### config.mk
export PLATFORM = ihp-sg13g2
export DESIGN_NAME = cordic_angle_reduce
export DESIGN_NICKNAME = d
export VERILOG_FILES = /design/src/rtl/cordic_pkg.sv /design/src/rtl/cordic_fold.sv /design/src/rtl/cordic_angle_reduce.sv
export SDC_FILE = /design/constraint.sdc
export NUM_CORES = 1
export LEC_CHECK = 0
export BUFFER_PORTS_ARGS = -buffer_cell sg13g2_buf_2
export CELL_PAD_IN_SITES_DETAIL_PLACEMENT = 1
export CELL_PAD_IN_SITES_GLOBAL_PLACEMENT = 2
export CORE_MARGIN = 22
export CORE_UTILIZATION = 40
export DETAILED_ROUTE_END_ITERATION = 8
export PLACE_DENSITY_LB_ADDON = 0.1
export SYNTH_ARGS = -nofsm -noshare
export SYNTH_HDL_FRONTEND = slang
export SYNTH_SLANG_ARGS = --single-unit
### constraint.sdc
create_clock -name clk -period 3.55 [get_ports clk]
set_clock_uncertainty 0.15 [all_clocks]
set_input_delay 0.71 -clock clk [delete_from_list [all_inputs] [get_ports clk]]
set_output_delay 0.71 -clock clk [all_outputs]
set_load 0.02 [all_outputs]
### src/rtl/cordic_pkg.sv
// Shared constants, state encoding and angle-scaling helper for the CORDIC
// angle-reduction front end.
package cordic_pkg;

  localparam int unsigned ANGLE_W_DEFAULT = 32;
  localparam int unsigned FRAC_W_DEFAULT  = 11;

  function automatic longint deg(input int unsigned d, input int unsigned frac);
    return longint'(d) << frac;
  endfunction

  localparam longint DEG_90  = deg(90,  FRAC_W_DEFAULT);
  localparam longint DEG_180 = deg(180, FRAC_W_DEFAULT);
  localparam longint DEG_270 = deg(270, FRAC_W_DEFAULT);
  localparam longint DEG_360 = deg(360, FRAC_W_DEFAULT);

  typedef enum logic [1:0] {
    ST_IDLE,
    ST_REDUCE,
    ST_FOLD,
    ST_OUT
  } state_e;

endpackage

### src/rtl/cordic_fold.sv
// Folds an angle in [0,360) deg into [-90,+90] deg, flags cos negation and
// reports the quadrant of the unfolded angle.
module cordic_fold
  import cordic_pkg::*;
#(
  parameter int unsigned ANGLE_W = ANGLE_W_DEFAULT,
  parameter int unsigned FRAC_W  = FRAC_W_DEFAULT
) (
  input  logic signed [ANGLE_W:0]   a_i,
  output logic signed [ANGLE_W-1:0] angle_o,
  output logic                      cos_neg_o,
  output logic [1:0]                quadrant_o
);

  localparam int unsigned AW = ANGLE_W + 1;
  localparam logic signed [AW-1:0] D90  = AW'(deg(90,  FRAC_W));
  localparam logic signed [AW-1:0] D180 = AW'(deg(180, FRAC_W));
  localparam logic signed [AW-1:0] D270 = AW'(deg(270, FRAC_W));
  localparam logic signed [AW-1:0] D360 = AW'(deg(360, FRAC_W));

  logic signed [AW-1:0] folded;

  always_comb begin
    folded    = a_i;
    cos_neg_o = 1'b0;
    if (a_i > D270) begin
      folded = a_i - D360;
    end else if (a_i > D90) begin
      folded    = D180 - a_i;
      cos_neg_o = 1'b1;
    end
    angle_o = ANGLE_W'(folded);
  end

  // Quadrants are half-open, so exactly 90/180/270 deg start the next one.
  always_comb begin
    if (a_i >= D270)      quadrant_o = 2'd3;
    else if (a_i >= D180) quadrant_o = 2'd2;
    else if (a_i >= D90)  quadrant_o = 2'd1;
    else                  quadrant_o = 2'd0;
  end

endmodule

### src/rtl/cordic_angle_reduce.sv
// Reduces an arbitrary signed angle to [0,360) by repeated +/-360 steps, then
// folds it into [-90,+90] for a downstream CORDIC with a valid/ready handshake.
module cordic_angle_reduce
  import cordic_pkg::*;
#(
  parameter int unsigned ANGLE_W = ANGLE_W_DEFAULT,
  parameter int unsigned FRAC_W  = FRAC_W_DEFAULT
) (
  input  logic                      clk,
  input  logic                      rst_n,
  input  logic                      in_valid,
  output logic                      in_ready,
  input  logic signed [ANGLE_W-1:0] in_angle,
  output logic                      out_valid,
  input  logic                      out_ready,
  output logic signed [ANGLE_W-1:0] out_angle,
  output logic                      out_cos_neg,
  output logic [1:0]                out_quadrant
);

  localparam int unsigned AW = ANGLE_W + 1;
  localparam logic signed [AW-1:0] D360 = AW'(deg(360, FRAC_W));

  state_e                   state_q;
  logic signed [AW-1:0]     a_q;
  logic                     out_valid_q;
  logic signed [ANGLE_W-1:0] out_angle_q;
  logic                     out_cos_neg_q;
  logic [1:0]               out_quadrant_q;

  logic signed [ANGLE_W-1:0] fold_angle;
  logic                      fold_cos_neg;
  logic [1:0]                fold_quadrant;

  cordic_fold #(
    .ANGLE_W (ANGLE_W),
    .FRAC_W  (FRAC_W)
  ) u_fold (
    .a_i        (a_q),
    .angle_o    (fold_angle),
    .cos_neg_o  (fold_cos_neg),
    .quadrant_o (fold_quadrant)
  );

  // One extra bit on a keeps a +/-360 step from wrapping at the input extremes.
  always_ff @(posedge clk or negedge rst_n) begin
    if (!rst_n) begin
      state_q        <= ST_IDLE;
      a_q            <= '0;
      out_valid_q    <= 1'b0;
      out_angle_q    <= '0;
      out_cos_neg_q  <= 1'b0;
      out_quadrant_q <= '0;
    end else begin
      case (state_q)
        ST_IDLE: begin
          if (in_valid) begin
            a_q     <= AW'(in_angle);
            state_q <= ST_REDUCE;
          end
        end
        ST_REDUCE: begin
          if (a_q >= D360)        a_q <= a_q - D360;
          else if (a_q[AW-1])     a_q <= a_q + D360;
          else                    state_q <= ST_FOLD;
        end
        ST_FOLD: begin
          out_angle_q    <= fold_angle;
          out_cos_neg_q  <= fold_cos_neg;
          out_quadrant_q <= fold_quadrant;
          out_valid_q    <= 1'b1;
          state_q        <= ST_OUT;
        end
        ST_OUT: begin
          if (out_ready) begin
            out_valid_q <= 1'b0;
            state_q     <= ST_IDLE;
          end
        end
        default: state_q <= ST_IDLE;
      endcase
    end
  end

  assign in_ready     = (state_q == ST_IDLE);
  assign out_valid    = out_valid_q;
  assign out_angle    = out_angle_q;
  assign out_cos_neg  = out_cos_neg_q;
  assign out_quadrant = out_quadrant_q;

endmodule

* Yosys cells after proc, flatten, opt, wreduce, memory -nomap -nowiden
Index checks and enable logic that the tools add are counted.
** Operators by class
- $add $sub $neg :: 3
- Multipliers :: 0
- Div/mod/pow operators :: 0
- Order comparisons :: 6
- Equality and inequality tests :: 8
- Shifts and indexed selects :: 0
- Mux-type cells :: 18
- Bitwise logic cells :: 0
- Reduce and logical (&&, ||, !) cells :: 7
** Operator list (count)
- $mux W33 :: 3
- $ge A33 B21 Y1 const B :: 2
- $pmux W33 S2 :: 1
- $mux W32 :: 2
- $add A33 B21 Y33 const B :: 1
- $ge A33 B19 Y1 const B :: 1
- $ge A33 B20 Y1 const B :: 1
- $gt A33 B19 Y1 const B :: 1
- $gt A33 B21 Y1 const B :: 1
- $sub A33 B21 Y33 const B :: 1
- $sub A20 B32 Y32 const A :: 1
- $mux W2 :: 6
- $ne A2 B2 Y1 const B :: 4
- $pmux W2 S4 :: 1
- $eq A2 B2 Y1 const B :: 2
- $mux W1 :: 4
- $reduce_and A2 Y1 :: 2
- $reduce_and A4 Y1 :: 1
- $reduce_bool A2 Y1 :: 2
- $ne A3 B3 Y1 const B :: 1
- $reduce_and A3 Y1 :: 1
- $eq A2 B1 Y1 const B :: 1
- $logic_not A2 Y1 :: 1
- $pmux W1 S2 :: 1
** Storage, ports and cells
- Register bits after elaboration :: 71
- Latch bits :: 0
- Memory bits (writable) :: 0
- ROM bits :: 0
- Input bits :: 36
- Output and inout bits :: 37
- Memories kept :: 0

* Logic depth before layout (Yosys ltp)
Gate-level depths: netlist of run 1.
- Depth after elaboration :: 4
- Depth in mapped cells :: 12
- Mapped depth without buffers :: 7

* Hierarchy
Synthesis of run 1 repeated with hierarchy kept, for this count alone.
** Second synthesis, totals
- Cell total of the unflattened synthesis :: 615
- Area total of the unflattened synthesis :: 9396.5 µm²
** Modules (own cells, without submodules)
- cordic_angle_reduce :: instances 1, cells each 403, area each 7195.8 µm², sequential area each 3478.2 µm²
- cordic_fold :: instances 1, cells each 212, area each 2200.8 µm², sequential area each 0.0 µm²

* Worst setup path before layout of run 1
No wires, ideal clock.
- Kind :: reg2reg
- From :: register a_q[24]
- To :: register a_q[27]
- Arrival :: 1.477 ns
- Slack :: 1.795 ns
- Cell stages (with the launch flop) :: 13
- Buffers on the path :: 5
- Clock period less this slack :: 1.755 ns
- Cell sequence :: dfrbpq_1 > buf_8 > nor4_2 > nand4_1 > buf_8 > a21o_1 > buf_4 > o21ai_1 > nor2b_1 > buf_4 > buf_8 > a21oi_1 > o21ai_1
** Between the ends
- Cells in the longest elaborated chain, start to end :: 4
- Elaborated cells on any way between the ends :: 8
- Classes of those cells :: 2 x add/sub; 1 x order compare; 1 x eq/ne; 3 x mux; 1 x reduce/logical
** RTL lines
- start, declared :: line cordic_angle_reduce.sv:25 : logic signed [AW-1:0] a_q;
- start signal, assigned :: line cordic_angle_reduce.sv:58 : a_q <= AW'(in_angle);
- start signal, assigned :: line cordic_angle_reduce.sv:63 : if (a_q >= D360) a_q <= a_q - D360;
- start signal, assigned :: line cordic_angle_reduce.sv:64 : else if (a_q[AW-1]) a_q <= a_q + D360;
- $add A33 B21 Y33 :: line cordic_angle_reduce.sv:64
- $mux W33 :: line cordic_angle_reduce.sv:64
- $mux W33 :: line cordic_angle_reduce.sv:63
- $pmux W33 S2 :: line cordic_angle_reduce.sv:55 : case (state_q)
Parallel ways exist; a longest one is shown, timed or not. The select of a mux whose other input is x is not followed.
A chain may end at the register's enable or synchronous reset.

* Worst setup path in the final report of run 1
- From :: register a_q[0]
- To :: register out_angle_q[4] (netlist: out_angle[4])
** Between the ends
- Cells in the longest elaborated chain, start to end :: 3
- Elaborated cells on any way between the ends :: 6
- Classes of those cells :: 2 x add/sub; 2 x order compare; 2 x mux
** RTL lines
- $sub A20 B32 Y32 / $gt A33 B19 Y1 (equally long branches) :: line cordic_fold.sv:29, cordic_fold.sv:28
- $mux W32 :: line cordic_fold.sv:28 : end else if (a_i > D90) begin
- $mux W32 * :: line cordic_fold.sv:26 : if (a_i > D270) begin
- end signal, assigned :: line cordic_angle_reduce.sv:68 : out_angle_q <= fold_angle;
- end, declared :: line cordic_angle_reduce.sv:27 : logic signed [ANGLE_W-1:0] out_angle_q;
Mark *: on every way between the ends. The rest lies on a longest branch, timed or not.

==> results.ini, run 1 <==
[setup_path]
start_kind = flip-flop
worstPathMaxFanout = 8
path_class = flip-flop to flip-flop
crit_family = simple AND/OR/NAND/NOR gates
crit_buf_inv = 2
cp-end-kind = flip-flop
critPathArrivalTime_ps = 2780
cp.required_ps = 3580
r2r_setup_slack_ps = 800
crit_path_cell_trace = nor4_2 > nand4_1 > a221oi_1 > and3_1 > buf_1 > buf_1 > nor2b_1 > xnor2_1 > o21ai_1
critical_path.most_common_cell = buf_1
crit_slowest_cell = nand4_1
crit_path_max_incr_delay_ps = 440

[clocking]
htree_num_levels = 4
clk_pin_slew_ps = 30
cts_root_buf = buf_8
cts_made_buffers = 17
postCtsSetupBuffers = 0
post_cts_resize_count = 0
clkSinkCount = 71
clk_latency_ps = 300
hold_buffers = 0
cts_buffer_depth = 2
cts_tree = done

[routing]
drc = 0
postRouteAntennaNets = 0
wl_mm = 22.2
wire_per_inst_um = 33.1
drt_first_pass_iters = 4
num_vias = 4585
vias_per_cell = 6.83
dr.first_iter.drc_count = 205

[cells_and_area]
mostFrequentLayoutCell = buf_2
instances_no_fill = 671
syn_to_final_growth_pct = 14.0
design_area_um2 = 9790
drive_gt1_frac = 0.162
nNetsFinal = 700
n_antenna_cell = 0
fillCellCount = 1489
final_cell_mix = buf_2, dfrbpq_1, o21ai_1

[sta]
max-slew-margin-rel = 0.794
tns_ps = 0
tightestPinTransition_ps = 516
whs_ps = 132
setup_viol = 0
drv_fanout = 1
finalCriticalPeriod_ps = 2750
hold_viol = 0
rsz0062_at_grt = false
fmaxAchievable_mhz = 363
drv_slew = 0
min_period_over_period = 0.776

[placement]
io_buffers = 72
place_congestion = 0.530
place_hpwl_mm = 17.2
dp.cells = 645
placement.cell_area_um2 = 8990

[logic_synthesis]
synth_cells = 568
yosysUniqueCellTypes = 38
syn-num-nets = 604
synth_seq_cells = 71
yosysWarningCount = 1
syn_area_um2 = 8580
synth-main-ff-cell = dfrbpq_1
avgSynthCellArea_um2 = 15.1
seq_area_frac_synth = 0.405

[die]
rows = 38
ios = 73
core_um2 = 21000
die_w_um = 190
die_y_um = 190
initial_core_util = 0.409
tap_cells = 0
die-area_um2 = 36300

[global_routing]
gr-total-overflow = 0
grt_pass1_wl_mm = 34.7
grt_use_metal4 = 0.00298
grt_pass1_vias = 4953
grt_util_metal2 = 0.204
grt_util_metal3 = 0.137
antenna_found_initial = 0
grt.busiest_layer = Metal2
track_usage = 0.0842
grt_max_degree = 17

[power]
p_leak_nw = 691
seq_power_share = 0.418
switching_share = 0.336
finalPower_mw = 4.10
powerDensity_nw_per_um2 = 419
ir_worst_vdd_mv = 20.7
internal_power_mw = 2.72
comb_power_share = 0.343
power_switching_mw = 1.37
power_frac_clock = 0.240

[outcome]
violations = max-fanout violations
outcome = finished with violations

[job]
drv_cap = 0

[min_path]
hp-class = flip-flop to flip-flop

## worst min-delay path: cells and delay by family (launching register included)
family / cells / cell delay, ps
compound gates: 1 / 40
flops: 1 / 180
simple gates: 1 / 40
## cells by family after synthesis
| family | Yosys count | share of synthesized area |
|---|---|---|
| AOI/OAI and AO/OA | 147 | 0.177 |
| xor gates and xnor gates | 27 | 0.0457 |
| buffers and inverters | 79 | 0.0960 |
| DFF | 71 | 0.405 |
| muxes | 17 | 0.0364 |
| and+or+nand+nor | 227 | 0.239 |
## routing by layer
metal	wire length, µm	share of wire
Metal4	642	0.029
Metal3	10300	0.46
Metal5	0	0
Metal2	11300	0.51
## sequential cells by signal, summed over array words and instances, names as in the netlist
| name | flops |
|---|---|
| a_q | 33 |
| out_angle | 32 |
| out_cos_neg | 1 |
| out_quadrant | 2 |
| out_valid | 1 |
| state_q | 2 |
## cells in the mapped netlist, types with 4 or more instances
cell | instances | area share
inv_1 | 19 | 0.012
mux2_1 | 15 | 0.032
nor3_1 | 20 | 0.021
buf_8 | 10 | 0.027
o21ai_1 | 68 | 0.072
a21o_1 | 13 | 0.019
nand3_1 | 20 | 0.021
xor2_1 | 11 | 0.019
nor2b_1 | 9 | 0.0095
a221oi_1 | 22 | 0.037
nor4_1 | 14 | 0.018
a21oi_1 | 32 | 0.034
nand4_1 | 16 | 0.020
nor4_2 | 4 | 0.010
inv_2 | 6 | 0.0051
nor2_1 | 37 | 0.031
buf_4 | 9 | 0.015
a22oi_1 | 12 | 0.015
dfrbpq_1 | 71 | 0.41
nand2b_1 | 5 | 0.0053
nand2_1 | 61 | 0.052
buf_1 | 30 | 0.025
xnor2_1 | 16 | 0.027
or2_1 | 6 | 0.0063
and2_1 | 17 | 0.018
## cell type report
type	count	area, µm²	area share
clock buffer	17	749	0.0766
clock inverter	9	49.0	0.00501
inverter	25	147	0.0150
multi-input combinational	418	4280	0.437
sequential	71	3480	0.355
timing repair buffer	131	1080	0.111
## power by group through the flow
stage | logic (mW) | registers [mW] | clock network (mW)
after floorplan | 1.02 | 1.70 | 0
after detailed placement | 1.39 | 1.72 | 0
after CTS | 1.41 | 1.71 | 1.00
final | 1.40 | 1.71 | 0.982
after global routing | 1.55 | 1.74 | 1.03
after global placement | 1.37 | 1.71 | 0
## worst paths after layout
kind,end,start,cells after the start
hold reg to reg,out_angle[13],out_angle[13],2
max in group asynchronous,a_q[13],rst_n,4
setup / recovery,out_angle[4],a_q[0],9
hold / removal,out_angle[13],out_angle[13],2
min in group asynchronous,out_angle[26],rst_n,1
setup reg to reg,out_angle[4],a_q[0],9
## per-stage QoR
step                      setup WS (ps)  utilization
final                               796        0.467
after global routing                613        0.467
after detailed placement            905        0.429
after global placement              986        0.429
after CTS                           799        0.467
after floorplan                    1790            -
Power figures use the tool's default switching activity.
==> run 2: changes to the inputs <==
--- a/config.mk
+++ b/config.mk
@@ -9,7 +9,7 @@
 export CELL_PAD_IN_SITES_DETAIL_PLACEMENT = 1
 export CELL_PAD_IN_SITES_GLOBAL_PLACEMENT = 2
 export CORE_MARGIN = 22
-export CORE_UTILIZATION = 40
+export CORE_UTILIZATION = 38
 export DETAILED_ROUTE_END_ITERATION = 8
 export PLACE_DENSITY_LB_ADDON = 0.1
 export SYNTH_ARGS = -nofsm -noshare
==> constraint.sdc (replaced) <==
create_clock -name clk -period 2.6 [get_ports clk]
set_clock_uncertainty 0.15 [all_clocks]
set_input_delay 0.52 -clock clk [delete_from_list [all_inputs] [get_ports clk]]
set_output_delay 0.52 -clock clk [all_outputs]
set_load 0.02 [all_outputs]
==> results.ini, run 2 (synthesis gave the netlist of run 1 again) <==
[outcome]
outcome = finished with violations
violations = max-fanout violations

[clocking]
cts_root_buf = buf_8
htree_num_levels = 4  ; unchanged
hold_buffers = 0  ; unchanged
clkSinkCount = 71  ; unchanged
clk_pin_slew_ps = 30  ; about the same
postCtsSetupBuffers = 0  ; unchanged
cts_tree = done
post_cts_resize_count = 0  ; unchanged
cts_buffer_depth = 2  ; unchanged
clk_latency_ps = 300  ; about the same
cts_made_buffers = 17  ; unchanged

[global_routing]
grt_pass1_wl_mm = 33.8  ; -2.7%
grt_pass1_vias = 4829  ; -2.5%
antenna_found_initial = 0  ; unchanged
grt_max_degree = 17  ; unchanged
track_usage = 0.0804  ; -0.00382
gr-total-overflow = 0  ; unchanged

[sta]
whs_ps = 130  ; -1.75 ps
max-slew-margin-rel = 0.824  ; +0.0300
fmaxAchievable_mhz = 439  ; +21%
drv_slew = 0  ; unchanged
worst_slack_ps = 321  ; -475 ps
rsz0062_at_grt = false
setup_viol = 0  ; unchanged
hold_viol = 0  ; unchanged
finalCriticalPeriod_ps = 2280  ; -475 ps
drv_fanout = 1  ; unchanged
tns_ps = 0  ; unchanged
min_period_over_period = 0.877  ; +0.101
tightestPinTransition_ps = 441  ; -75.3 ps

[cells_and_area]
syn_to_final_growth_pct = 14.9
n_antenna_cell = 0  ; unchanged
mostFrequentLayoutCell = buf_2
largest-register = a_q
utilization = 0.447  ; -0.0201
drive_gt1_frac = 0.164  ; +0.00202
largest_register_ffs = 33  ; unchanged
nNetsFinal = 710  ; +1.4%
final_cell_mix = buf_2, dfrbpq_1, o21ai_1

[power]
ir_worst_vdd_mv = 9.15  ; -56%
p_leak_nw = 760  ; +10%
powerDensity_nw_per_um2 = 567  ; +36%
finalPower_mw = 5.60  ; +37%

[setup_path]
worstPathMaxFanout = 8  ; unchanged
crit_path_cell_trace = nor4_2 > nand4_1 > a221oi_1 > and3_1 > buf_1 > and2_1 > nor3_1 > o21ai_1
crit_slowest_cell = nand4_1
cp.required_ps = 2610  ; -970 ps
critPathArrivalTime_ps = 2290  ; -490 ps
cp-end-kind = flip-flop
crit_path_max_incr_delay_ps = 330  ; -110 ps
path_class = flip-flop to flip-flop
start_kind = flip-flop

[die]
ios = 73  ; unchanged
tap_cells = 0  ; unchanged
die-area_um2 = 37700  ; +4.0%
initial_core_util = 0.389  ; -0.0207
die_y_um = 194  ; +2.0%
rows = 39  ; +2.6%
die_w_um = 194  ; +2.0%
core_um2 = 22100  ; +5.3%

[job]
drv_cap = 0  ; unchanged

[routing]
drc = 0  ; unchanged
postRouteAntennaNets = 0  ; unchanged
dr.first_iter.drc_count = 182  ; -11%
vias_per_cell = 6.59  ; -3.5%
wl_mm = 22.0  ; -0.92%
wire_per_inst_um = 32.3  ; -2.4%
drt_first_pass_iters = 4  ; unchanged
num_vias = 4489  ; -2.1%

[placement]
place_ws_ps = 331  ; -574 ps
place_hpwl_mm = 17.7  ; +2.4%
io_buffers = 72  ; unchanged
place_congestion = 0.500  ; -5.7%

[min_path]
hp-class = flip-flop to flip-flop

[run 2: changes by cell type in the layout (fill, tap and decap cells not counted)]
| cell | delta |
|---|---|
| buf_1 | +7 |
| buf_2 | +3 |
[run 2: metal layers]
metal,GRT usage,up-vias,wire length [µm]
Metal1,-,2281,-
Metal2,0.192,2157,11400
Metal3,0.135,49,10400
Metal4,0,2,188
Metal5,0,-,37
[run 2: path summary, 6_finish.rpt]
path	startpoint	depth (start not counted)	endpoint	slack [ps]
max in group asynchronous	rst_n	4	a_q[14]	1370
max	a_q[1]	8	out_angle[30]	320
max reg2reg	a_q[1]	8	out_angle[30]	320
min	out_angle[2]	2	out_angle[2]	130
min in group asynchronous	rst_n	1	out_angle[25]	310
min reg2reg	out_angle[2]	2	out_angle[2]	130
[run 2: cell type report]
type | count | area, µm²
flip-flops and latches | 71 | 3480
multi-input cells | 418 | 4280
fillers | 1559 | 12200
inverters | 25 | 147
clock buffers | 17 | 749
repair buffers | 141 | 1160
clock inverters | 9 | 49.0
[run 2: power by group]
part           switching (mW)  internal, mW
Clock                   0.400         0.930
Sequential              0.269          2.07
Combinational            1.20         0.721
Total                    1.87          3.72
[run 2: through the flow]
stage	cells	instance area, µm²
floorplan	568	8580
global placement	655	9070
detailed placement	655	9070
CTS	681	9860
global route	681	9860
finish	681	9860
[run 2: critical path, delay by kind of cell, from the launching register on]
family	cells	cell delay [ps]
AND/OR/NAND/NOR	5	1200
AO/OA/AOI/OAI	2	410
flip-flops	1	210
buffers and inverters	1	160
==> run 3: changes to the inputs <==
--- a/config.mk
+++ b/config.mk
@@ -5,12 +5,13 @@
 export SDC_FILE = /design/constraint.sdc
 export NUM_CORES = 1
 export LEC_CHECK = 0
-export BUFFER_PORTS_ARGS = -buffer_cell sg13g2_buf_2
 export CELL_PAD_IN_SITES_DETAIL_PLACEMENT = 1
 export CELL_PAD_IN_SITES_GLOBAL_PLACEMENT = 2
 export CORE_MARGIN = 22
-export CORE_UTILIZATION = 38
+export CORE_UTILIZATION = 40
+export CTS_CLUSTER_DIAMETER = 200
 export DETAILED_ROUTE_END_ITERATION = 8
+export DONT_BUFFER_PORTS = 1
 export PLACE_DENSITY_LB_ADDON = 0.1
 export SYNTH_ARGS = -nofsm -noshare
 export SYNTH_HDL_FRONTEND = slang
==> constraint.sdc (replaced) <==
create_clock -name clk -period 2.68 [get_ports clk]
set_clock_uncertainty 0.15 [all_clocks]
set_input_delay 0.536 -clock clk [delete_from_list [all_inputs] [get_ports clk]]
set_output_delay 0.536 -clock clk [all_outputs]
set_load 0.02 [all_outputs]
==> results.ini, run 3 (synthesis gave the netlist of run 1 again) <==
[cells_and_area]
nNetsFinal = 623  ; -12%
fillCellCount = 1475  ; -5.4%
multi_input_area_um2 = 4280  ; unchanged
syn_to_final_growth_pct = 6.00
n_antenna_cell = 0  ; unchanged
instances_no_fill = 594  ; -13%
design_area_um2 = 9100  ; -7.8%
regArea_um2 = 3480  ; unchanged
drive_gt1_frac = 0.0623  ; -0.102
final_cell_mix = dfrbpq_1, o21ai_1, nand2_1
largest_register_ffs = 33  ; unchanged
largest-register = a_q
mostFrequentLayoutCell = dfrbpq_1

[clocking]
hold_buffers = 0  ; unchanged
clkSinkCount = 71  ; unchanged
cts_root_buf = buf_8
cts_tree = done
cts_buffer_depth = 2  ; unchanged
post_cts_resize_count = 0  ; unchanged
clk_latency_ps = 300  ; about the same
clk_pin_slew_ps = 30  ; about the same
cts_made_buffers = 17  ; unchanged
postCtsSetupBuffers = 0  ; unchanged
htree_num_levels = 4  ; unchanged

[global_routing]
grt_use_metal4 = 0.000124  ; +0.000124
grt_max_degree = 72  ; +55
grt.busiest_layer = Metal2
gr-total-overflow = 0  ; unchanged
grt_util_metal3 = 0.131  ; -0.00452
grt_pass1_wl_mm = 32.4  ; -4.2%
antenna_found_initial = 0  ; unchanged
track_usage = 0.0797  ; -0.000653
grt_util_metal2 = 0.195  ; +0.00251
grt_pass1_vias = 4432  ; -8.2%

[outcome]
violations = max-fanout violations
outcome = finished with violations

[routing]
num_vias = 4215  ; -6.1%
drc = 0  ; unchanged
wire_per_inst_um = 36.2  ; +12%
dr.first_iter.drc_count = 241  ; +32%
wl_mm = 21.5  ; -2.3%
postRouteAntennaNets = 0  ; unchanged
drt_first_pass_iters = 4  ; unchanged
vias_per_cell = 7.10  ; +7.6%

[die]
die_y_um = 190  ; -2.0%
core_um2 = 21000  ; -5.1%
initial_core_util = 0.409  ; +0.0207
die_w_um = 190  ; -2.0%
die-area_um2 = 36300  ; -3.9%
ios = 73  ; unchanged
rows = 38  ; -2.6%
tap_cells = 0  ; unchanged

[setup_path]
start_kind = flip-flop
r2r_cells = 8  ; unchanged
r2r_setup_slack_ps = 370  ; +50 ps
r2r-start = a_q[25]
path_class = flip-flop to flip-flop
r2r_end = out_angle[21]
critPathArrivalTime_ps = 2310  ; +20 ps
cp.required_ps = 2680  ; +70 ps
worstPathMaxFanout = 8  ; unchanged
cp-end-kind = flip-flop

[sta]
drv_fanout = 1  ; unchanged
finalCriticalPeriod_ps = 2310  ; +31.5 ps
tns_ps = 0  ; unchanged
tightestPinTransition_ps = 449  ; +8.23 ps
min_period_over_period = 0.862  ; -0.0144
rsz0062_at_grt = false
hold_viol = 0  ; unchanged
fmaxAchievable_mhz = 433  ; -1.4%
whs_ps = 193  ; +62.6 ps
drv_slew = 0  ; unchanged
worst_slack_ps = 369  ; +48.5 ps
setup_viol = 0  ; unchanged
max-slew-margin-rel = 0.821  ; -0.00328

[power]
ir_worst_vdd_mv = 4.78  ; -48%
switching_share = 0.335  ; +0.00103
p_leak_nw = 735  ; -3.3%
power_switching_mw = 1.78  ; -5.1%
seq_power_share = 0.454  ; +0.036
comb_power_share = 0.300  ; -0.044
powerDensity_nw_per_um2 = 582  ; +2.5%
internal_power_mw = 3.52  ; -5.6%
power_frac_clock = 0.246  ; +0.008

[min_path]
hp-class = flip-flop to flip-flop
hold_start = a_q[11]
hold_depth = 1  ; -1
hold-path-endpoint = a_q[11]

[placement]
placement.cell_area_um2 = 8300  ; -8.5%
dp.cells = 568  ; -13%
place_congestion = 0.528  ; +5.5%
place_ws_ps = 392  ; +61.0 ps
io_buffers = 0  ; -100%
place_hpwl_mm = 16.6  ; -6.0%

[job]
drv_cap = 0  ; unchanged

==> run 3: cell types whose count changed in the layout (fill, tap and decap cells not counted), sizes merged <==
cell,change
buf,-87
==> run 3: cell type report <==
type / count / area share
Clock inverter: 9 / 0.00538
Clock buffer: 17 / 0.0824
Sequential cell: 71 / 0.382
Multi-Input combinational cell: 418 / 0.470
Inverter: 25 / 0.0162
Timing Repair Buffer: 54 / 0.0433
==> run 3: critical path: stages, from the launching register on <==
cell and delay, ps:
dfrbpq_1 240, nor4_2 250, nand4_1 360, a221oi_1 290, and3_1 330, buf_1 170
and2_1 200, nor4_1 80, a221oi_1 100
==> run 3: worst max path at each step <==
stage | startpoint | endpoint | cells after the start
6_report | a_q[25] | out_angle[21] | 8
3_3_place_gp | a_q[0] | out_angle[4] | 8
2_1_floorplan | a_q[24] | a_q[27] | 12
3_5_place_dp | a_q[1] | out_angle[21] | 8
5_1_grt | a_q[0] | out_angle[21] | 8
4_1_cts | a_q[1] | out_angle[21] | 8
==> run 3: stage by stage <==
stage / utilization / total power [mW]
floorplan: - / 3.60
global placement: 0.396 / 3.95
detailed placement: 0.396 / 3.99
CTS: 0.434 / 5.31
global route: 0.434 / 5.56
finish: 0.434 / 5.29
==> run 3: layer usage <==
layer	vias to the layer above	wire, µm
Metal4	0	329
Metal1	2107	-
Metal5	-	0
Metal3	58	10100
Metal2	2050	11100
==> run 3: power by group through the flow <==
stage,clock [mW],combinational (mW),sequential [mW]
floorplan,0,1.35,2.25
global placement,0,1.54,2.41
detailed placement,0,1.56,2.43
CTS,1.32,1.58,2.41
global route,1.36,1.75,2.45
finish,1.30,1.59,2.40
